The PDK used here is IHP SG13G2 with a modified .lib file: the timing, capacitance and power values were changed, while the .lef, .gds and wire RC files are unchanged. All results below are for the modified .lib, and differ from what the original PDK gives.

==> config.mk <==
export PLATFORM = ihp-sg13g2
export DESIGN_NAME = hdlc_tx_ctrl_flat
export DESIGN_NICKNAME = d
export VERILOG_FILES = /design/src/rtl/hdlc_tx_ctrl_if.sv /design/src/rtl/hdlc_tx_ctrl.sv /design/src/flat_wrapper.sv
export SDC_FILE = /design/constraint.sdc
export NUM_CORES = 1
export LEC_CHECK = 0
export ABC_AREA = 1
export BUFFER_PORTS_ARGS = -buffer_cell sg13g2_buf_2
export CAP_MARGIN = 0
export CORE_UTILIZATION = 54
export CTS_BUF_LIST = sg13g2_buf_2 sg13g2_buf_4 sg13g2_buf_8
export CTS_CLUSTER_DIAMETER = 40
export DETAILED_ROUTE_END_ITERATION = 6
export LIB_FILES = /design/modified/sg13g2_stdcell_typ_1p20V_25C.lib
export PLACE_DENSITY = 0.83
export SYNTH_ARGS = -nofsm -noshare
export SYNTH_HDL_FRONTEND = slang
export SYNTH_SLANG_ARGS = --single-unit
export TNS_END_PERCENT = 30
==> constraint.sdc <==
create_clock -name clk_i -period 1.28 [get_ports clk_i]
set_input_delay 0.256 -clock clk_i [delete_from_list [all_inputs] [get_ports clk_i]]
set_output_delay 0.256 -clock clk_i [all_outputs]
set_load 0.05 [all_outputs]
==> src/rtl/hdlc_tx_ctrl_if.sv <==
// Byte handshake between the TX buffer (master) and the HDLC transmit sequencer (slave).
interface hdlc_tx_ctrl_if;
  logic [7:0] data_i;
  logic       data_valid;
  logic       data_ack;

  modport master (output data_i, output data_valid, input data_ack);
  modport slave  (input data_i, input data_valid, output data_ack);
endinterface

==> src/rtl/hdlc_tx_ctrl.sv <==
// HDLC transmit sequencer: opening flags, zero-stuffed payload, closing flag and abort pattern.
// Define HDLC_TX_FCS_EN to append the CRC-16/X.25 frame check sequence before the closing flag.
module hdlc_tx_ctrl #(
  parameter int OPEN_FLAGS = 1,
  parameter int ABORT_ONES = 7
) (
  input  logic          clk_i,
  input  logic          rst_i,
  input  logic          txen,
  input  logic          frame,
  input  logic          abortframe,
  hdlc_tx_ctrl_if.slave buf_if,
  output logic          tx,
  output logic          txdone,
  output logic          busy
);
  localparam int FW = (OPEN_FLAGS > 1) ? $clog2(OPEN_FLAGS) : 1;
  localparam int AW = $clog2(ABORT_ONES);
  localparam logic [FW-1:0] LAST_FLAG = FW'(OPEN_FLAGS - 1);
  localparam logic [AW-1:0] LAST_ONE  = AW'(ABORT_ONES - 1);
  localparam logic [7:0]    FLAG      = 8'h7E;

  typedef enum logic [2:0] {
    IDLE, PREP, FLAG_OPEN, DATA, FLAG_CLOSE, ABORT, ABORT_FLAG
`ifdef HDLC_TX_FCS_EN
    , FCS
`endif
  } state_t;

  state_t          state_q;
  state_t          bnd_state;
  logic            frame_q, abort_q;
  logic            tx_q, ack_q, done_q, done_pend_q;
  logic [2:0]      bit_cnt_q, ones_q;
  logic [FW-1:0]   flag_cnt_q;
  logic [AW-1:0]   abort_cnt_q;
  logic [7:0]      shift_q;
  logic            rise_f, rise_a, abort_ok, stuff, cur_bit, at_bnd;

  assign rise_f   = frame & ~frame_q;
  assign rise_a   = abortframe & ~abort_q;
  assign abort_ok = rise_a && (state_q != ABORT) && (state_q != ABORT_FLAG);
  assign stuff    = (ones_q == 3'd5);
  assign cur_bit  = shift_q[bit_cnt_q];
  assign at_bnd   = (bit_cnt_q == 3'd7) &&
                    (((state_q == FLAG_OPEN) && (flag_cnt_q == LAST_FLAG)) ||
                     ((state_q == DATA) && !stuff));

`ifdef HDLC_TX_FCS_EN
  logic [15:0] crc_q, crc_d;
  logic [3:0]  fcs_cnt_q;
  logic        fcs_bit;
  assign crc_d   = (crc_q[0] ^ cur_bit) ? ((crc_q >> 1) ^ 16'h8408) : (crc_q >> 1);
  assign fcs_bit = ~crc_q[fcs_cnt_q];
`endif

  // Where a byte boundary leads: next byte, end of payload, or underrun abort.
  always_comb begin
    bnd_state = ABORT;
    if (!frame) begin
`ifdef HDLC_TX_FCS_EN
      bnd_state = FCS;
`else
      bnd_state = FLAG_CLOSE;
`endif
    end else if (buf_if.data_valid) begin
      bnd_state = DATA;
    end
  end

  always_ff @(posedge clk_i or posedge rst_i) begin
    if (rst_i) begin
      state_q     <= IDLE;
      frame_q     <= 1'b0;
      abort_q     <= 1'b0;
      tx_q        <= 1'b1;
      ack_q       <= 1'b0;
      done_q      <= 1'b0;
      done_pend_q <= 1'b0;
      bit_cnt_q   <= '0;
      ones_q      <= '0;
      flag_cnt_q  <= '0;
      abort_cnt_q <= '0;
      shift_q     <= '0;
`ifdef HDLC_TX_FCS_EN
      crc_q       <= 16'hFFFF;
      fcs_cnt_q   <= '0;
`endif
    end else begin
      frame_q     <= frame;
      abort_q     <= abortframe;
      ack_q       <= 1'b0;
      done_q      <= done_pend_q;
      done_pend_q <= 1'b0;
      if (!txen) begin
        state_q <= IDLE;
        tx_q    <= 1'b1;
        done_q  <= 1'b0;
        ones_q  <= '0;
`ifdef HDLC_TX_FCS_EN
        crc_q   <= 16'hFFFF;
`endif
      end else if (abort_ok) begin
        state_q     <= ABORT;
        tx_q        <= 1'b1;
        abort_cnt_q <= '0;
        ones_q      <= '0;
      end else begin
        case (state_q)
          IDLE: begin
            tx_q <= 1'b1;
            if (rise_f) state_q <= PREP;
          end
          PREP: begin
            tx_q       <= 1'b1;
            bit_cnt_q  <= '0;
            flag_cnt_q <= '0;
            ones_q     <= '0;
`ifdef HDLC_TX_FCS_EN
            crc_q      <= 16'hFFFF;
`endif
            state_q    <= FLAG_OPEN;
          end
          FLAG_OPEN: begin
            tx_q      <= FLAG[bit_cnt_q];
            ones_q    <= '0;
            bit_cnt_q <= bit_cnt_q + 3'd1;
            if (bit_cnt_q == 3'd7) flag_cnt_q <= flag_cnt_q + FW'(1);
          end
          DATA: begin
            if (stuff) begin
              tx_q   <= 1'b0;
              ones_q <= '0;
            end else begin
              tx_q      <= cur_bit;
              ones_q    <= cur_bit ? ones_q + 3'd1 : 3'd0;
              bit_cnt_q <= bit_cnt_q + 3'd1;
`ifdef HDLC_TX_FCS_EN
              crc_q     <= crc_d;
`endif
            end
          end
`ifdef HDLC_TX_FCS_EN
          FCS: begin
            if (stuff) begin
              tx_q   <= 1'b0;
              ones_q <= '0;
            end else begin
              tx_q      <= fcs_bit;
              ones_q    <= fcs_bit ? ones_q + 3'd1 : 3'd0;
              fcs_cnt_q <= fcs_cnt_q + 4'd1;
              if (fcs_cnt_q == 4'd15) begin
                state_q   <= FLAG_CLOSE;
                bit_cnt_q <= '0;
              end
            end
          end
`endif
          // A pending stuffed 0 must precede the closing flag, otherwise the flag reads as data.
          FLAG_CLOSE: begin
            if (stuff) begin
              tx_q   <= 1'b0;
              ones_q <= '0;
            end else begin
              tx_q      <= FLAG[bit_cnt_q];
              ones_q    <= '0;
              bit_cnt_q <= bit_cnt_q + 3'd1;
              if (bit_cnt_q == 3'd7) begin
                state_q     <= IDLE;
                done_pend_q <= 1'b1;
              end
            end
          end
          ABORT: begin
            tx_q   <= 1'b1;
            ones_q <= '0;
`ifdef HDLC_TX_FCS_EN
            crc_q  <= 16'hFFFF;
`endif
            if (abort_cnt_q == LAST_ONE) begin
              state_q   <= ABORT_FLAG;
              bit_cnt_q <= '0;
            end else begin
              abort_cnt_q <= abort_cnt_q + AW'(1);
            end
          end
          ABORT_FLAG: begin
            tx_q      <= FLAG[bit_cnt_q];
            bit_cnt_q <= bit_cnt_q + 3'd1;
            if (bit_cnt_q == 3'd7) state_q <= IDLE;
          end
          default: begin
            state_q <= IDLE;
            tx_q    <= 1'b1;
          end
        endcase
        if (at_bnd) begin
          state_q     <= bnd_state;
          abort_cnt_q <= '0;
`ifdef HDLC_TX_FCS_EN
          fcs_cnt_q   <= '0;
`endif
          if (bnd_state == DATA) begin
            shift_q <= buf_if.data_i;
            ack_q   <= 1'b1;
          end
        end
      end
    end
  end

  assign tx              = tx_q;
  assign txdone          = done_q;
  assign busy            = (state_q != IDLE);
  assign buf_if.data_ack = ack_q;
endmodule
==> src/flat_wrapper.sv <==
// flat-port wrapper written by rule: the top's interface ports become plain ports
module hdlc_tx_ctrl_flat 
#(
  parameter int OPEN_FLAGS = 1,
  parameter int ABORT_ONES = 7
)
  (clk_i, rst_i, txen, frame, abortframe, tx, txdone, busy, buf_if_data_i, buf_if_data_valid, buf_if_data_ack);
  hdlc_tx_ctrl_if buf_if_i ();
  input  logic clk_i;
  input  logic rst_i;
  input  logic txen;
  input  logic frame;
  input  logic abortframe;
  output logic tx;
  output logic txdone;
  output logic busy;
  input wire logic [$bits(buf_if_i.data_i)-1:0] buf_if_data_i;
  input wire logic [$bits(buf_if_i.data_valid)-1:0] buf_if_data_valid;
  output wire logic [$bits(buf_if_i.data_ack)-1:0] buf_if_data_ack;
  assign buf_if_i.data_i = buf_if_data_i;
  assign buf_if_i.data_valid = buf_if_data_valid;
  assign buf_if_data_ack = buf_if_i.data_ack;
  hdlc_tx_ctrl #(.OPEN_FLAGS(OPEN_FLAGS), .ABORT_ONES(ABORT_ONES)) u_core (.clk_i(clk_i), .rst_i(rst_i), .txen(txen), .frame(frame), .abortframe(abortframe), .buf_if(buf_if_i), .tx(tx), .txdone(txdone), .busy(busy));
endmodule
==> ihp-sg13g2_excerpts/config.mk <==
# Some lines of ihp-sg13g2/config.mk
# A value set with ?= is a default, which the design's own settings replace.
export DONT_USE_CELLS += \
sg13g2_lgcp_1 \
sg13g2_sighold \
sg13g2_slgcp_1 \
sg13g2_dfrbp_2
export IO_PLACER_V ?= Metal2
export IO_PLACER_H ?= Metal3
export CORE_MARGIN ?= 17.5
export PLACE_DENSITY ?= 0.65
export MIN_ROUTING_LAYER    ?= Metal2
export MAX_ROUTING_LAYER    ?= Metal5
==> ihp-sg13g2_excerpts/tech.lef <==
# Some lines of ihp-sg13g2/lef/sg13g2_tech.lef
LAYER Metal2
  TYPE ROUTING ;
  DIRECTION VERTICAL ;
  PITCH 0.48 ;
  WIDTH 0.20 ;
END Metal2
LAYER Metal3
  TYPE ROUTING ;
  DIRECTION HORIZONTAL ;
  PITCH 0.42 ;
  WIDTH 0.20 ;
END Metal3
LAYER Metal4
  TYPE ROUTING ;
  DIRECTION VERTICAL ;
  PITCH 0.48 ;
  WIDTH 0.20 ;
END Metal4
LAYER Metal5
  TYPE ROUTING ;
  DIRECTION HORIZONTAL ;
  PITCH 0.42 ;
  WIDTH 0.20 ;
END Metal5
# Some lines of ihp-sg13g2/lef/sg13g2_stdcell.lef
SITE CoreSite
  CLASS CORE ;
  SIZE 0.48 BY 3.78 ;
END CoreSite
==> ihp-sg13g2_excerpts/setRC.tcl <==
# Some lines of ihp-sg13g2/setRC.tcl
# Resistance in kohm and capacitance in pF, per um of wire. Final timing uses extracted values instead.
set_layer_rc -layer Metal2 -resistance 2.53519E-03 -capacitance 1.69121E-04
set_layer_rc -layer Metal3 -resistance 1.54329E-03 -capacitance 1.82832E-04
set_layer_rc -layer Metal4 -resistance 6.31424E-04 -capacitance 1.66454E-04
set_layer_rc -layer Metal5 -resistance 6.84051E-04 -capacitance 8.57431E-05
set_wire_rc -signal -resistance 2.07259E-03 -capacitance 1.73072E-04
set_wire_rc -clock -resistance 2.48603E-03 -capacitance 1.44812E-04
==> ihp-sg13g2_excerpts/modified/cells.lib <==
/* modified .lib: these are not the original PDK's values */
/* An excerpt, not the whole library; the values are the modified ones that the flow read. It holds,
   for a selection of cell families, the type with the most instances after synthesis of run 1. Some
   cells of the worst setup path after synthesis of run 1 are included. Delay tables are given for
   some arcs of that path, cut to the rows and columns near its slews and loads. Further tables are
   examples, with their first few index points only. Other cells, attributes and tables are omitted.
   */
/* /design/modified/sg13g2_stdcell_typ_1p20V_25C.lib (modified) */
library (sg13g2_stdcell_typ_1p20V_25C) {
  delay_model : table_lookup;
  capacitive_load_unit (1,pf);
  leakage_power_unit : "1pW";
  time_unit : "1ns";
  voltage_unit : "1V";
  input_threshold_pct_fall : 50;
  input_threshold_pct_rise : 50;
  nom_voltage : 1.2;
  output_threshold_pct_fall : 50;
  output_threshold_pct_rise : 50;
  slew_lower_threshold_pct_fall : 20;
  slew_lower_threshold_pct_rise : 20;
  slew_upper_threshold_pct_fall : 80;
  slew_upper_threshold_pct_rise : 80;
  power_lut_template (POWER_7x7ds1) {
    variable_1 : input_transition_time;
    variable_2 : total_output_net_capacitance;
  }
  lu_table_template (TIMING_DELAY_7x7ds1) {
    variable_1 : input_net_transition;
    variable_2 : total_output_net_capacitance;
  }
  power_lut_template (passive_POWER_7x1ds1) {
    variable_1 : input_transition_time;
  }
  cell (sg13g2_a21oi_1) {
    area : 9.072;
    cell_leakage_power : 42.3565;
    pin (Y) {
      direction : "output";
      function : "!((A1*A2)+B1)";
      timing () {
        related_pin : "A2";
        timing_sense : negative_unate;
        timing_type : combinational;
        cell_rise (TIMING_DELAY_7x7ds1) {
          index_1 ("0.0186, 0.0966");
          index_2 ("0.001, 0.0234");
          values ( \
            "0.0587917, 0.199503", \
            "0.0889432, 0.235012" \
          );
        }
      }
    }
    pin (A1) {
      direction : "input";
      capacitance : 0.00259197;
      rise_capacitance : 0.00256789;
      fall_capacitance : 0.00261605;
    }
    pin (A2) {
      direction : "input";
      capacitance : 0.00262256;
      rise_capacitance : 0.00266241;
      fall_capacitance : 0.00258272;
    }
    pin (B1) {
      direction : "input";
      capacitance : 0.00247533;
      rise_capacitance : 0.00253597;
      fall_capacitance : 0.0024147;
    }
  }
  cell (sg13g2_buf_1) {
    area : 7.2576;
    cell_leakage_power : 67.2934;
    pin (X) {
      direction : "output";
      function : "A";
      timing () {
        related_pin : "A";
        timing_sense : positive_unate;
        timing_type : combinational;
        cell_rise (TIMING_DELAY_7x7ds1) {
          index_1 ("0.0186, 0.0966, 0.174");
          index_2 ("0.001, 0.0234, 0.039");
          values ( \
            "0.0641142, 0.148756, 0.204969", \
            "0.107037, 0.192504, 0.248809", \
            "0.133887, 0.220305, 0.276502" \
          );
        }
      }
    }
    pin (A) {
      direction : "input";
      capacitance : 0.00208232;
      rise_capacitance : 0.00210931;
      fall_capacitance : 0.00205533;
    }
  }
  cell (sg13g2_dfrbpq_1) {
    area : 48.9888;
    cell_leakage_power : 316.52;
    pin (Q) {
      direction : "output";
      function : "IQ";
      timing () {
        related_pin : "CLK";
        timing_sense : non_unate;
        timing_type : rising_edge;
        cell_fall (TIMING_DELAY_7x7ds1) {
          index_1 ("0.0186, 0.0966, 0.174");
          index_2 ("0.001, 0.0234, 0.039");
          values ( \
            "0.186685, 0.253033, 0.294915", \
            "0.232192, 0.298692, 0.34074", \
            "0.262784, 0.329249, 0.371251" \
          );
        }
      }
    }
    pin (CLK) {
      direction : "input";
      capacitance : 0.00265889;
      rise_capacitance : 0.00285058;
      fall_capacitance : 0.00243526;
      internal_power () {
        rise_power (passive_POWER_7x1ds1) {
          index_1 ("0.0186, 0.0966, 0.174");
          values ( \
            "0.0152446, 0.0147115, 0.0147479" \
          );
        }
      }
    }
    pin (D) {
      direction : "input";
      capacitance : 0.00136284;
      rise_capacitance : 0.00135315;
      fall_capacitance : 0.00137253;
    }
    pin (RESET_B) {
      direction : "input";
      capacitance : 0.00488319;
      rise_capacitance : 0.00489273;
      fall_capacitance : 0.00487524;
    }
    ff (IQ,IQN) {
      clear : "RESET_B'";
      clocked_on : "CLK";
      next_state : "D";
    }
  }
  cell (sg13g2_inv_1) {
    area : 5.4432;
    cell_leakage_power : 50.4026;
    pin (Y) {
      direction : "output";
      function : "!(A)";
      timing () {
        related_pin : "A";
        timing_sense : negative_unate;
        timing_type : combinational;
        cell_rise (TIMING_DELAY_7x7ds1) {
          index_1 ("0.0186, 0.0966, 0.174");
          index_2 ("0.001, 0.0234, 0.039");
          values ( \
            "0.0324922, 0.134137, 0.202456", \
            "0.0629368, 0.201259, 0.2723", \
            "0.0781457, 0.254427, 0.333754" \
          );
        }
      }
      internal_power () {
        related_pin : "A";
        rise_power (POWER_7x7ds1) {
          index_1 ("0.0186, 0.0966");
          index_2 ("0.001, 0.0234, 0.039");
          values ( \
            "0.00259641, 0.00333883, 0.00332862", \
            "0.00259564, 0.00292555, 0.00305664" \
          );
        }
      }
    }
    pin (A) {
      direction : "input";
      capacitance : 0.00223661;
      rise_capacitance : 0.00227698;
      fall_capacitance : 0.00219625;
    }
  }
  cell (sg13g2_nand2_1) {
    area : 7.2576;
    cell_leakage_power : 43.0602;
    pin (Y) {
      direction : "output";
      function : "!(A*B)";
      timing () {
        related_pin : "A";
        timing_sense : negative_unate;
        timing_type : combinational;
        cell_rise (TIMING_DELAY_7x7ds1) {
          index_1 ("0.0186, 0.0966");
          index_2 ("0.001, 0.0234");
          values ( \
            "0.0263529, 0.100758", \
            "0.0506985, 0.150235" \
          );
        }
        cell_fall (TIMING_DELAY_7x7ds1) {
          index_1 ("0.0186, 0.0966, 0.174");
          index_2 ("0.001, 0.0234, 0.039, 0.0648");
          values ( \
            "0.0349732, 0.144005, 0.217944, 0.340031", \
            "0.0614002, 0.192095, 0.267005, 0.389277", \
            "0.0762963, 0.23339, 0.31342, 0.437794" \
          );
        }
      }
      internal_power () {
        related_pin : "B";
        rise_power (POWER_7x7ds1) {
          index_1 ("0.0186, 0.0966, 0.174");
          index_2 ("0.001, 0.0234, 0.039");
          values ( \
            "0.00295395, 0.00317737, 0.00314", \
            "0.00272294, 0.00297123, 0.0029791", \
            "0.00289911, 0.00287784, 0.00293404" \
          );
        }
      }
    }
    pin (A) {
      direction : "input";
      capacitance : 0.00207787;
      rise_capacitance : 0.0021079;
      fall_capacitance : 0.00204784;
    }
    pin (B) {
      direction : "input";
      capacitance : 0.00214425;
      rise_capacitance : 0.00222914;
      fall_capacitance : 0.00205934;
    }
  }
  cell (sg13g2_nor2_1) {
    area : 7.2576;
    cell_leakage_power : 64.6803;
    pin (Y) {
      direction : "output";
      function : "!(A+B)";
      timing () {
        related_pin : "A";
        timing_sense : negative_unate;
        timing_type : combinational;
        cell_rise (TIMING_DELAY_7x7ds1) {
          index_1 ("0.0186, 0.0966, 0.174");
          index_2 ("0.001, 0.0234");
          values ( \
            "0.0675361, 0.278396", \
            "0.105633, 0.328504", \
            "0.126333, 0.372226" \
          );
        }
      }
    }
    pin (A) {
      direction : "input";
      capacitance : 0.00264539;
      rise_capacitance : 0.0026206;
      fall_capacitance : 0.00267019;
    }
    pin (B) {
      direction : "input";
      capacitance : 0.00253958;
      rise_capacitance : 0.00260371;
      fall_capacitance : 0.00247545;
    }
  }
  cell (sg13g2_nor2b_1) {
    area : 9.072;
    pin (Y) {
      direction : "output";
      function : "!(A+!B_N)";
      timing () {
        related_pin : "B_N";
        timing_sense : positive_unate;
        timing_type : combinational;
        cell_fall (TIMING_DELAY_7x7ds1) {
          index_1 ("0.3294, 0.6408, 1.263");
          index_2 ("0.001, 0.0234");
          values ( \
            "0.228292, 0.322924", \
            "0.290046, 0.392318", \
            "0.365758, 0.484565" \
          );
        }
      }
    }
    pin (A) {
      direction : "input";
      capacitance : 0.00254343;
      rise_capacitance : 0.00260772;
      fall_capacitance : 0.00247913;
    }
    pin (B_N) {
      direction : "input";
      capacitance : 0.00197136;
      rise_capacitance : 0.00199763;
      fall_capacitance : 0.00194509;
    }
  }
  cell (sg13g2_o21ai_1) {
    area : 9.072;
    cell_leakage_power : 51.9224;
    pin (Y) {
      direction : "output";
      function : "!((A1+A2)*B1)";
      timing () {
        related_pin : "A1";
        timing_sense : negative_unate;
        timing_type : combinational;
        cell_rise (TIMING_DELAY_7x7ds1) {
          index_1 ("0.0186, 0.0966");
          index_2 ("0.001, 0.0234, 0.039");
          values ( \
            "0.0761993, 0.254935, 0.377322", \
            "0.108697, 0.291876, 0.414586" \
          );
        }
      }
    }
    pin (A1) {
      direction : "input";
      capacitance : 0.00252866;
      rise_capacitance : 0.00259813;
      fall_capacitance : 0.00245919;
    }
    pin (A2) {
      direction : "input";
      capacitance : 0.00250545;
      rise_capacitance : 0.00264566;
      fall_capacitance : 0.00236525;
    }
    pin (B1) {
      direction : "input";
      capacitance : 0.00240722;
      rise_capacitance : 0.00247472;
      fall_capacitance : 0.00233973;
    }
  }
  cell (sg13g2_xor2_1) {
    area : 14.5152;
    cell_leakage_power : 96.1048;
    pin (X) {
      direction : "output";
      function : "(A^B)";
      timing () {
        related_pin : "A";
        timing_sense : non_unate;
        timing_type : combinational;
        cell_rise (TIMING_DELAY_7x7ds1) {
          index_1 ("0.0186, 0.0966");
          index_2 ("0.001, 0.0234, 0.039");
          values ( \
            "0.0745823, 0.242147, 0.356912", \
            "0.110921, 0.284184, 0.399322" \
          );
        }
      }
    }
    pin (A) {
      direction : "input";
      capacitance : 0.00442386;
      rise_capacitance : 0.00447651;
      fall_capacitance : 0.0043712;
    }
    pin (B) {
      direction : "input";
      capacitance : 0.00395442;
      rise_capacitance : 0.00401691;
      fall_capacitance : 0.00389193;
    }
  }
}
The following results are with the modified .lib, not the original.
---- Word level (Yosys, flattened, before mapping) ----
Memories as Yosys holds them, arrays and structs flattened.
Cells that the tools add are included.
operators by class
  $add $sub $neg .......................... 4
  multipliers ............................. 0
  divide/modulo/power cells ............... 0
  magnitude comparators ................... 1
  eq/ne operators ......................... 21
  shifts and indexed selects .............. 0
  muxes and demuxes ....................... 42
  bitwise gates (word level) .............. 6
  reductions and logical operators ........ 21
operators with widths
  cell                                                         count
  2-to-1 mux 3 bit                                             19
  == test 3 bit (second input constant)                        6
  one-hot mux 3 bit (6 select lines)                           1
  2-to-1 mux 1 bit                                             17
  one-hot mux 3 bit (4 select lines)                           1
  AND reduction 4 bit                                          3
  inequality test 5 x 2 -> 1 bit (second input constant)       2
  adder 3 x 1 -> 3 bit (second input constant)                 3
  == test 3 x 2 -> 1 bit (second input constant)               3
  inequality test 4 x 2 -> 1 bit (second input constant)       2
  inequality test 3 bit (second input constant)                2
  one-hot mux 3 bit (2 select lines)                           1
  nonzero test 3 bit                                           2
  OR reduction 2 bit                                           3
  logical AND 1 bit                                            5
  inequality test 5 x 4 -> 1 bit (second input constant)       1
  AND reduction 5 bit                                          1
  less-than comparator 3 x 4 -> 1 bit (second input constant)  1
  inequality test 2 x 1 -> 1 bit (second input constant)       2
  NOT 1 bit                                                    4
  nonzero test 4 bit                                           1
  OR reduction 4 bit                                           1
  binary-select mux 1 bit (select 3 bit)                       1
  == test 3 x 1 -> 1 bit (second input constant)               1
  11 further kinds                                             12
storage, ports and cells
  register bits ........................... 27
  bits in latches ......................... 0
  RAM bits ................................ 0
  ROM bits ................................ 8
  input bits .............................. 14
  output and inout port bits .............. 4
  word-level logic and storage cells ...... 108
  memories kept ........................... 1
memories
  memory           words  width  rd ports  clocked after Yosys merged registers in  wr ports  line                 text
  (no name shown)  8      1      1         0                                        0         hdlc_tx_ctrl.sv:125  tx_q <= FLAG[bit_cnt_q];

---- Depth between registers and ports, before layout ----
Gate-level depths: netlist of run 1.
  depth in word-level cells ............... 8
  gate-level depth with buffers ........... 10
  depth with buffers taken out ............ 10

---- Least setup slack after synthesis of run 1 ----
Ideal clock, no wire load.
  kind .................................... flip-flop to flip-flop
  from .................................... register u_core.state_q[1]
  to ...................................... register u_core.state_q[0]
  setup time .............................. 0.145 ns
  arrival time ............................ 1.174 ns
  required time ........................... 1.135 ns
  path slack .............................. -0.039 ns
  stages on the path, launching flop included .. 7
  buffers on the path ..................... 0
  clock period less this slack ............ 1.319 ns
  cell sequence ........................... dfrbpq_1 nor2_1 nand2_1 nor2b_1 a21oi_1 nand2_1 nand2_1
on the way
  word-level cells in the longest chain between the ends .. 7
  elaborated cells on any way between the ends .. 25
  those cells by class .................... eq/ne: 12; mux: 4; reduce/logical: 9
RTL lines
  element                                                                     line                 text
  from (decl)                                                                 hdlc_tx_ctrl.sv:30   state_t state_q;
  from (signal assigned)                                                      hdlc_tx_ctrl.sv:198  state_q <= bnd_state;
  branches (longest 7 deep; another with one-hot mux 3 bit (6 select lines))  --
Parallel ways; which one is timed is not known.
A chain may end at the register's enable or synchronous reset.

---- Final worst setup path of run 1 ----
  from .................................... register u_core.state_q[2]
  to ...................................... register u_core.shift_q[2]
on the way
  word-level cells in the longest chain between the ends .. 5
  elaborated cells on any way between the ends .. 12
  those cells by class .................... eq/ne: 4; bitwise: 1; reduce/logical: 7
RTL lines
  element                                                       line                                                        text
  == test 3 x 2 -> 1 bit, or another cell as far along          hdlc_tx_ctrl.sv:46                                          (((state_q == FLAG_OPEN) && (flag_cnt_q == LAST_FLAG)) ||
  logical AND 1 bit (on tied branches)                          hdlc_tx_ctrl.sv:46, hdlc_tx_ctrl.sv:42, hdlc_tx_ctrl.sv:47
  logical OR 1 bit / logical AND 1 bit (equally long branches)  hdlc_tx_ctrl.sv:46, hdlc_tx_ctrl.sv:42
  logical AND 1 bit / NOT 1 bit (equally long branches)         --
  AND reduction 4 bit (no line) (*)                             --
  to (signal assigned)                                          hdlc_tx_ctrl.sv:204                                         shift_q <= buf_if.data_i;
  to (decl)                                                     hdlc_tx_ctrl.sv:37                                          logic [7:0] shift_q;
Every way passes the cells marked *; elsewhere a longest branch is shown, timed or not.

---- The excerpt's cells in the synthesized netlist of run 1 ----
cells by type
  cell              count  total area (µm²)
  nand2_1           75     544.3
  inv_1             29     157.9
  dfrbpq_1          27     1322.7
  a21oi_1           10     90.7
  o21ai_1           8      72.6
  xor2_1            2      29.0
  nor2_1            2      14.5
  nor2b_1           1      9.1
  buf_1             1      7.3
  other types (10)  53     517.1
  all cells         208    2765.1

---- Cell delays on the worst setup path before layout of run 1 ----
Ideal clock, no wire load.
start of the path
  kind .................................... flip-flop to flip-flop
  launch clock arrival .................... 0.0000 ns
arc by arc
  cell      timing arc  edge in and out  input slew (ns)  fanout  load (pF)  arc delay (ns)
  dfrbpq_1  CLK->Q      rise->fall       0.0000           8       0.0173     0.2241
  nor2_1    A->Y        fall->rise       0.0741           4       0.0087     0.1700
  nand2_1   A->Y        rise->fall       0.1532           3       0.0543     0.3743
  nor2b_1   B_N->Y      fall->fall       0.3660           1       0.0026     0.2423
  a21oi_1   A2->Y       fall->rise       0.0532           1       0.0021     0.0792
  nand2_1   A->Y        rise->fall       0.0510           1       0.0020     0.0515
  nand2_1   A->Y        fall->rise       0.0358           1       0.0014     0.0330
at the end point
  arrival time ............................ 1.1743 ns
  required time ........................... 1.1354 ns
  path slack .............................. -0.0389 ns

The following results are with the modified .lib, not the original.
==> results of run 1 <==
## what timing repair did
| item | CTS | global route |
|---|---|---|
| setup buffers | 13 | 4 |
| setup endpoints to repair | 21 | 25 |
| endpoints found under the hold margin | 0 | 0 |
| pin swaps | 3 | 7 |
| gates resized for setup | 18 | 10 |
## stage by stage
stage / setup TNS [ns] / hold slack [ns] / cells
after global routing: -5.30 / 0.100 / 288
after CTS: -0.576 / 0.108 / 284
after floorplan: 0 / 0.293 / 208
after detailed placement: -0.694 / 0.326 / 265
final: -2.19 / 0.124 / 288
after global placement: -0.405 / 0.305 / 265
## worst paths after layout
path / startpoint / to / cells past startpoint
worst min register to register: u_core.done_pend_q / u_core.txdone / 2
worst max register to register: u_core.state_q[2] / u_core.shift_q[2] / 9
worst max-delay path: u_core.state_q[2] / u_core.shift_q[2] / 9
max in group asynchronous: rst_i / u_core.bit_cnt_q[1] / 4
worst min-delay path: frame / u_core.frame_q / 1
min in group asynchronous: rst_i / u_core.state_q[2] / 3
## registers in the layout, indices dropped and copies added (netlist names), 3 cells and up
| register | cells |
|---|---|
| u_core.abort_cnt_q | 3 |
| u_core.bit_cnt_q | 3 |
| u_core.ones_q | 3 |
| u_core.shift_q | 8 |
| u_core.state_q | 3 |
## cell type report
type	count	area [µm²]	share of cell area, %
Timing Repair Buffer	75	637	17.9
Sequential cell	27	1330	37.3
Clock buffer	6	81.6	2.29
Inverter	34	207	5.81
Multi-Input combinational cell	146	1300	36.7
## routing by layer
metal	GRT usage (%)	wire, µm
Metal2	19.1	2870
Metal3	10.5	2120
Metal4	0	326
Metal5	0	0
## report_power, final
part | total [µW] | internal (µW) | switching [µW]
sequential | 1770 | 1720 | 44.4
clock | 364 | 206 | 158
combinational | 743 | 402 | 341
total | 2870 | 2330 | 543
## kinds of logic after synthesis
logic type      synth area share [%]
xor+xnor                        1.57
buf+inv                         7.68
flops                           47.8
simple gates                    37.0
compound gates                  5.91
## cell usage in the layout, fill, tap and decap left out
cell type  count
nor2_2         2
dfrbpq_2       3
xnor2_1        1
a21oi_1        7
buf_8          3
buf_2         25
nand2_2       18
a21oi_2        3
o21ai_1        8
nor2b_1        1
nand4_1        4
inv_2          5
nand2_1       62
nand2b_1       2
nand3_1       31
inv_8          1
nor3_2         1
xor2_1         2
nand3b_1       3
buf_4          5
dfrbpq_1      24
inv_1         28
nor2_1         1
buf_1         48
## worst max-delay path, stage by stage, from the launching register on
cell	delay (ns)
dfrbpq_2	0.28
buf_2	0.13
nand3_1	0.14
nand3_1	0.10
nand2_2	0.10
buf_1	0.12
nor2_2	0.14
buf_8	0.16
nand2_2	0.06
nand2_2	0.04
==> flow_summary_export.csv, run 1 <==
group,metric,value,unit
floorplan,die_y,107,µm
global_route,grt_max_degree,9,
floorplan,fp.dieW,107,µm
drt,avgRoutedWirePerCell,18.5,µm
critical_path,required,1.40,ns
global_route,grt_usage,7.16,%
critical_path,arrival,1.54,ns
cells_and_area,antennaDiodeCount,0,
pwr,power.total,2870,µW
sta,rsz0062_at_grt,"yes",
critical_path,start_kind,"flip-flop",
outcome,violations,"setup timing",
place,place_hpwl,3900,µm
global_route,antenna_found_initial,0,
drt,postRouteAntennaNets,0,
clock_tree,htree_num_levels,2,
drt,vias,1591,
global_route,gr-total-overflow,0,
cells_and_area,final_area,0.00356,mm²
pwr,cellPowerDensity,808,mW/mm²
sta,relSlewSlack,90.0,%
floorplan,start_util,57.2,%
clock_tree,tritoncts,"built",
cells_and_area,drive_above_1_share,22.9,%
clock_tree,cts_buffers,5,
cells_and_area,fillers,238,
yosys,yosys_warnings,1,
global_route,grt_pass1_wl,8910,µm
sta,finalHoldViolCount,0,
critical_path,reg2reg_slack,-0.14,ns
yosys,synthTopCellsByArea,"dfrbpq_1, nand2_1, nand3_1, inv_1, a21oi_1",
clock_tree,cts.path.max_buffers,2,
floorplan,row_count,18,
sta,drv_fanout,0,
critical_path,cp-end-kind,"flip-flop",
global_route,grt_pass1_vias,1611,
yosys,yosysSeqAreaShare,47.8,%
drt,dr.pass1.iters,4,
clock_tree,clockRootBuffer,"buf_4",
clock_tree,cts.sinks,27,
yosys,syn_area_per_cell,13.3,µm²
floorplan,coreArea,0.00483,mm²
yosys,synth_area,0.00277,mm²
drt,drtIter0Drc,119,
cells_and_area,final_util,73.6,%
critical_path,critPathMaxFanout,8,
pwr,p_leak,0.0694,µW
clock_tree,cts_hold_buffers,0,
cells_and_area,fin_nets,303,
flow_run,maxCapViolCount,0,
drt,vias_per_cell,5.52,
cells_and_area,area_delta_synth_final,28.7,%
floorplan,fp.dieArea,0.0114,mm²
place,preCtsSetupSlack,-0.0727,ns
yosys,ys_ff_latch,27,
drt,routed_wl,5320,µm
drt,drc,0,
sta,clock.fmax,706,MHz
yosys,yosysTopAreaCell,"dfrbpq_1",
yosys,yosysTopAreaCellShare,47.8,%
sta,finalMaxSlewViolations,0,
sta,max_slew.worst_pin.slew,0.250,ns
floorplan,nWellTaps,0,
place,gp_congestion,0.471,
floorplan,pin_count,18,
clock_tree,clk_pin_slew,0.06,ns
pwr,vdd_drop_max,6420,µV
sta,fin_crit,1.42,ns
yosys,synth.net_count,222,
clock_tree,clk_latency,0.26,ns
sta,clock_skew,0.00534,ns
yosys,yosysMostFrequentCell,"nand2_1",
worst_hold_path,hold_class,"in -> reg",
yosys,synth_ff_type,"dfrbpq_1",
yosys,synthCells,208,
place,io_buffers,17,
yosys,ys_top_cells_by_count,"nand2_1, nand3_1, inv_1",
sta,fin_ws,-0.136,ns
yosys,synth_cell_types,19,
place,placed_area,0.00322,mm²
critical_path,worst-setup-path-type,"reg -> reg",
sta,period_share,111,%
outcome,status,"complete, but fails checks",
sta,setup_viol,24,
No activity file was read; power rests on OpenSTA's default activity.
==> run 2, diff against run 1 <==
Settings changed: MAX_ROUTING_LAYER from default to Metal4, PLACE_DENSITY 0.83 to 0.79.
The following results are with the modified .lib, not the original.
==> run 2 against run 1 <==
  * The flow still finishes with violations (setup timing)
  * Worst setup slack worse by 0.0076 ns
  * Cell area down 2.0%
  * Sequential share of layout area up 0.86 points
  * Register-to-register slack about the same
  * Sequential cell count unchanged
  * Core utilization down 1.5 points
  * Critical endpoint is now u_core.shift_q[1]
  * Sequential power about the same
  * Global-route usage up 2.6 points
==> flow_summary_export.csv, run 2 (synthesized netlist as in run 1, its figures left out) <==
group,metric,value,unit
global_route,grt_pass1_wl,8810,µm
drt,avgRoutedWirePerCell,19.1,µm
drt,vias_per_cell,5.61,
sta,max_slew.worst_pin.slew,0.258,ns
critical_path,worst-setup-path-type,"reg -> reg",
sta,period_share,111,%
drt,drtIter0Drc,147,
sta,finalMaxSlewViolations,0,
sta,clock_skew,0.0105,ns
global_route,gr-total-overflow,0,
cells_and_area,final_cell_mix,"nand2_1, buf_1, nand3_1",
cells_and_area,drive_above_1_share,22.3,%
floorplan,pin_count,18,
floorplan,start_util,57.2,%
sta,fin_hold_ws,0.100,ns
pwr,vdd_drop_max,16800,µV
sta,drv_fanout,0,
floorplan,fp.dieW,107,µm
sta,setup_viol,20,
global_route,grt_max_degree,9,
critical_path,critPathMaxFanout,5,
sta,fin_ws,-0.144,ns
cells_and_area,fin_cells,283,
clock_tree,htree_num_levels,2,
cells_and_area,largest_reg_flops,8,
clock_tree,cts.sinks,27,
floorplan,coreArea,0.00483,mm²
cells_and_area,layout_commonest_cell,"nand2_1",
cells_and_area,area_delta_synth_final,26.1,%
pwr,p_leak,0.0716,µW
global_route,antenna_found_initial,0,
place,gp_congestion,0.620,
place,place_hpwl,3870,µm
floorplan,die_y,107,µm
drt,drc,0,
clock_tree,tritoncts,"built",
cells_and_area,fillers,238,
critical_path,arrival,1.55,ns
floorplan,row_count,18,
cells_and_area,regMostFlops,"u_core.shift_q",
sta,relSlewSlack,89.7,%
floorplan,fp.dieArea,0.0114,mm²
sta,finalHoldViolCount,0,
clock_tree,cts.path.max_buffers,2,
drt,routed_wl,5390,µm
place,io_buffers,17,
pwr,cellPowerDensity,813,mW/mm²
sta,clock.fmax,702,MHz
critical_path,start_kind,"flip-flop",
cells_and_area,fin_nets,298,
critical_path,required,1.40,ns
floorplan,nWellTaps,0,
drt,postRouteAntennaNets,0,
place,place_inst,263,
outcome,status,"complete, but fails checks",
outcome,violations,"setup timing",
drt,dr.pass1.iters,4,
drt,vias,1588,
sta,rsz0062_at_grt,"yes",
sta,fin_crit,1.42,ns
global_route,grt_usage,9.78,%
global_route,grt_pass1_vias,1533,
worst_hold_path,hold_class,"in -> reg",
clock_tree,clockRootBuffer,"buf_4",
clock_tree,cts_buffers,5,
flow_run,maxCapViolCount,0,
clock_tree,clk_pin_slew,0.07,ns
clock_tree,clk_latency,0.26,ns
cells_and_area,antennaDiodeCount,0,
critical_path,cp-end-kind,"flip-flop",
==> run 2: per-stage QoR <==
| step | setup TNS [ns] | instance area [µm²] | util (%) | total power [µW] | worst slack [ns] |
|---|---|---|---|---|---|
| after floorplan | 0 | 2770 | - | 2140 | 0.0259 |
| after CTS | -0.551 | 3440 | 71.2 | 2810 | -0.0657 |
| after global placement | -0.467 | 3220 | 66.7 | 2340 | -0.0530 |
| after detailed placement | -1.07 | 3220 | 66.7 | 2350 | -0.128 |
| after global routing | -4.82 | 3490 | 72.1 | 2950 | -0.310 |
| final | -1.61 | 3490 | 72.1 | 2840 | -0.144 |
==> run 2: cell type report <==
| type | count | area [µm²] | area share [%] |
|---|---|---|---|
| repair buffers | 70 | 584 | 16.8 |
| inverters | 34 | 209 | 5.98 |
| multi-input cells | 146 | 1280 | 36.7 |
| flip-flops and latches | 27 | 1330 | 38.2 |
| clock buffers | 6 | 81.6 | 2.34 |
==> run 2: repair_timing <==
| action | in CTS | in global routing |
|---|---|---|
| pin swaps | 5 | 5 |
| resized for setup | 16 | 9 |
| endpoints found under the setup margin | 21 | 24 |
| setup buffers | 12 | 2 |
| hold buffers | 0 | 0 |
==> run 2: critical path, cell delays in order (launching register included) <==
cell and delay [ns]:
dfrbpq_2 0.28, inv_8 0.05, nand3_1 0.13, inv_2 0.08
nand2_2 0.07, nand2_2 0.04, nand3_1 0.15, nor2_2 0.17
buf_2 0.17, nand2_2 0.08, nand2_2 0.05
==> run 2: layer usage <==
metal | up-vias | wire length [µm] | global-route usage [%]
Metal4 | 0 | 328 | 0.434
Metal5 | - | 0 | -
Metal3 | 65 | 2250 | 11.0
Metal1 | 831 | - | -
Metal2 | 692 | 2820 | 17.5
==> run 2: worst paths after layout <==
check                              startpoint                endpoint  slack [ns]  cells after the start
setup / recovery            u_core.state_q[2]       u_core.shift_q[1]       -0.14                     10
hold / removal                     abortframe          u_core.abort_q        0.10                      1
setup reg to reg            u_core.state_q[2]       u_core.shift_q[1]       -0.14                     10
hold reg to reg            u_core.done_pend_q           u_core.txdone        0.34                      2
max in group asynchronous               rst_i   u_core.abort_cnt_q[1]        0.63                      4
min in group asynchronous               rst_i  u_core.buf_if.data_ack        0.41                      3
==> run 2: power by group <==
| part | switching (µW) | internal [µW] |
|---|---|---|
| combinational | 323 | 357 |
| sequential | 50.6 | 1730 |
| clock | 171 | 206 |
==> run 3, diff against run 2 <==
Settings changed: CTS_BUF_LIST sg13g2_buf_2 sg13g2_buf_4 sg13g2_buf_8 to sg13g2_buf_8.
The following results are with the modified .lib, not the original.
==> run 3 against run 2 <==
  * The run still ends with setup timing unresolved
  * Sequential cell count unchanged
  * Via count increased by 0.44%
  * Worst setup slack got worse by 0.033 ns
  * Register-to-register slack got worse by 0.03 ns
  * Sequential power about the same
  * Non-clock buffer count unchanged
  * Global-route usage decreased by 0.24 points
  * Highest routed layer unchanged
==> flow_summary_export.csv, run 3 (synthesized netlist as in run 1, its figures left out) <==
group,metric,value,unit
global_route,top_usage_layer,"Metal2",
drt,drtIter0Drc,113,
sta,clock.fmax,686,MHz
sta,finalHoldViolCount,0,
drt,vias_per_cell,5.64,
cells_and_area,drive_above_1_share,23.7,%
pwr,p_leak,0.0699,µW
clock_tree,tritoncts,"built",
sta,fin_ws,-0.177,ns
clock_tree,clk_latency,0.19,ns
global_route,grt_max_degree,9,
floorplan,coreArea,0.00483,mm²
cells_and_area,layout_commonest_cell,"nand2_1",
critical_path,reg2reg_slack,-0.18,ns
global_route,grt_pass1_wl,8540,µm
place,io_buffers,17,
sta,finalMaxSlewViolations,0,
sta,rsz0062_at_grt,"yes",
sta,max_slew.worst_pin.slew,0.262,ns
critical_path,r2r_cells,8,
worst_hold_path,worstHoldEndpoint,"u_core.abort_q",
cells_and_area,fin_nets,298,
critical_path,timing.rr.start,"u_core.state_q[1]",
floorplan,start_util,57.2,%
pwr,vdd_drop_max,12800,µV
clock_tree,clockRootBuffer,"buf_8",
flow_run,maxCapViolCount,0,
cells_and_area,largest_reg_flops,8,
pwr,cellPowerDensity,849,mW/mm²
sta,setup_viol,18,
critical_path,cp-end-kind,"flip-flop",
sta,setup_tns,-1.42,ns
critical_path,start_kind,"flip-flop",
clock_tree,htree_num_levels,2,
global_route,use_metal2,17.5,%
global_route,grtUsagemetal3,10.7,%
place,gp_congestion,0.620,
worst_hold_path,hp-start,"abortframe",
sta,fin_crit,1.46,ns
pwr,power.total,3030,µW
floorplan,die_y,107,µm
floorplan,nWellTaps,0,
floorplan,fp.dieW,107,µm
cells_and_area,final_area,0.00356,mm²
place,placed_area,0.00322,mm²
global_route,antenna_found_initial,0,
critical_path,worst-setup-path-type,"reg -> reg",
drt,drc,0,
cells_and_area,final_util,73.7,%
cells_and_area,fillers,229,
sta,drv_fanout,0,
sta,relSlewSlack,89.5,%
place,place_hpwl,3870,µm
place,preCtsSetupSlack,-0.128,ns
cells_and_area,regMostFlops,"u_core.shift_q",
critical_path,startpoint,"u_core.state_q[1]",
clock_tree,cts_hold_buffers,0,
drt,postRouteAntennaNets,0,
drt,avgRoutedWirePerCell,19.1,µm
sta,clock_skew,0.00534,ns
drt,dr.pass1.iters,4,
clock_tree,cts.path.max_buffers,2,
global_route,grt_usage,9.54,%
worst_hold_path,whs_path_depth,1,
cells_and_area,final_cell_mix,"nand2_1, buf_1, nand3_1",
global_route,grt_use_metal4,0,%
clock_tree,cts_buffers,5,
critical_path,reg2reg_to,"u_core.shift_q[5]",
cells_and_area,seqCellArea,0.00133,mm²
outcome,violations,"setup timing",
critical_path,critPathMaxFanout,6,
cells_and_area,area_delta_synth_final,28.8,%
drt,routed_wl,5420,µm
sta,period_share,114,%
critical_path,required,1.33,ns
global_route,grt_pass1_vias,1488,
clock_tree,clk_pin_slew,0.04,ns
cells_and_area,antennaDiodeCount,0,
floorplan,pin_count,18,
floorplan,row_count,18,
drt,vias,1595,
cells_and_area,multi_input_area,0.00130,mm²
critical_path,arrival,1.50,ns
worst_hold_path,hold_class,"in -> reg",
floorplan,fp.dieArea,0.0114,mm²
clock_tree,cts.sinks,27,
outcome,status,"complete, but fails checks",
global_route,gr-total-overflow,0,
run 3: changes by cell type in the layout (fill, tap and decap cells not counted), sizes merged:
cell and delta:
buf -1, inv +1
run 3: area by class of cell:
class | instances | share of cell area, %
clock buffer | 5 | 3.31
inverter | 34 | 5.86
sequential | 27 | 37.3
clock inverter | 1 | 0.153
timing repair buffer | 70 | 16.9
multi-input combinational | 146 | 36.4
run 3: how the worst max path moves through the flow:
stage,end,slack [ns],cells past startpoint
finish,u_core.shift_q[5],-0.18,8
global route,u_core.shift_q[5],-0.29,10
CTS,u_core.shift_q[7],-0.05,10
floorplan,u_core.abort_cnt_q[0],0.03,1
detailed placement,u_core.state_q[0],-0.13,9
global placement,u_core.shift_q[0],-0.05,9
run 3: where the power goes:
group / total [µW] / switching [µW] / internal [µW]
Combinational: 670 / 319 / 352
Sequential: 1790 / 51.2 / 1730
Clock: 569 / 191 / 378
run 3: per-stage QoR:
stage          cells  hold WS [ns]
5_1_grt          283         0.171
3_3_place_gp     263         0.306
2_1_floorplan    208         0.293
4_1_cts          279         0.177
3_5_place_dp     263         0.313
6_report         283         0.181
run 3: repair_timing:
action / in CTS / in global routing
endpoints found under the setup margin: 20 / 25
resized for setup: 15 / 16
setup buffers: 10 / 4
pin swaps: 5 / 5
run 3: layer usage:
layer	up-vias	routed length [µm]
Metal2	687	2730
Metal1	835	-
Metal3	73	2270
Metal4	0	421
Metal5	-	0
run 3: worst max-delay path: stages (launching register included):
cell,delay [ns]
dfrbpq_2,0.25
buf_1,0.12
nand4_1,0.18
nand2_2,0.09
nand3_1,0.15
nor2_2,0.21
buf_2,0.18
nand2_1,0.09
nand2_1,0.05
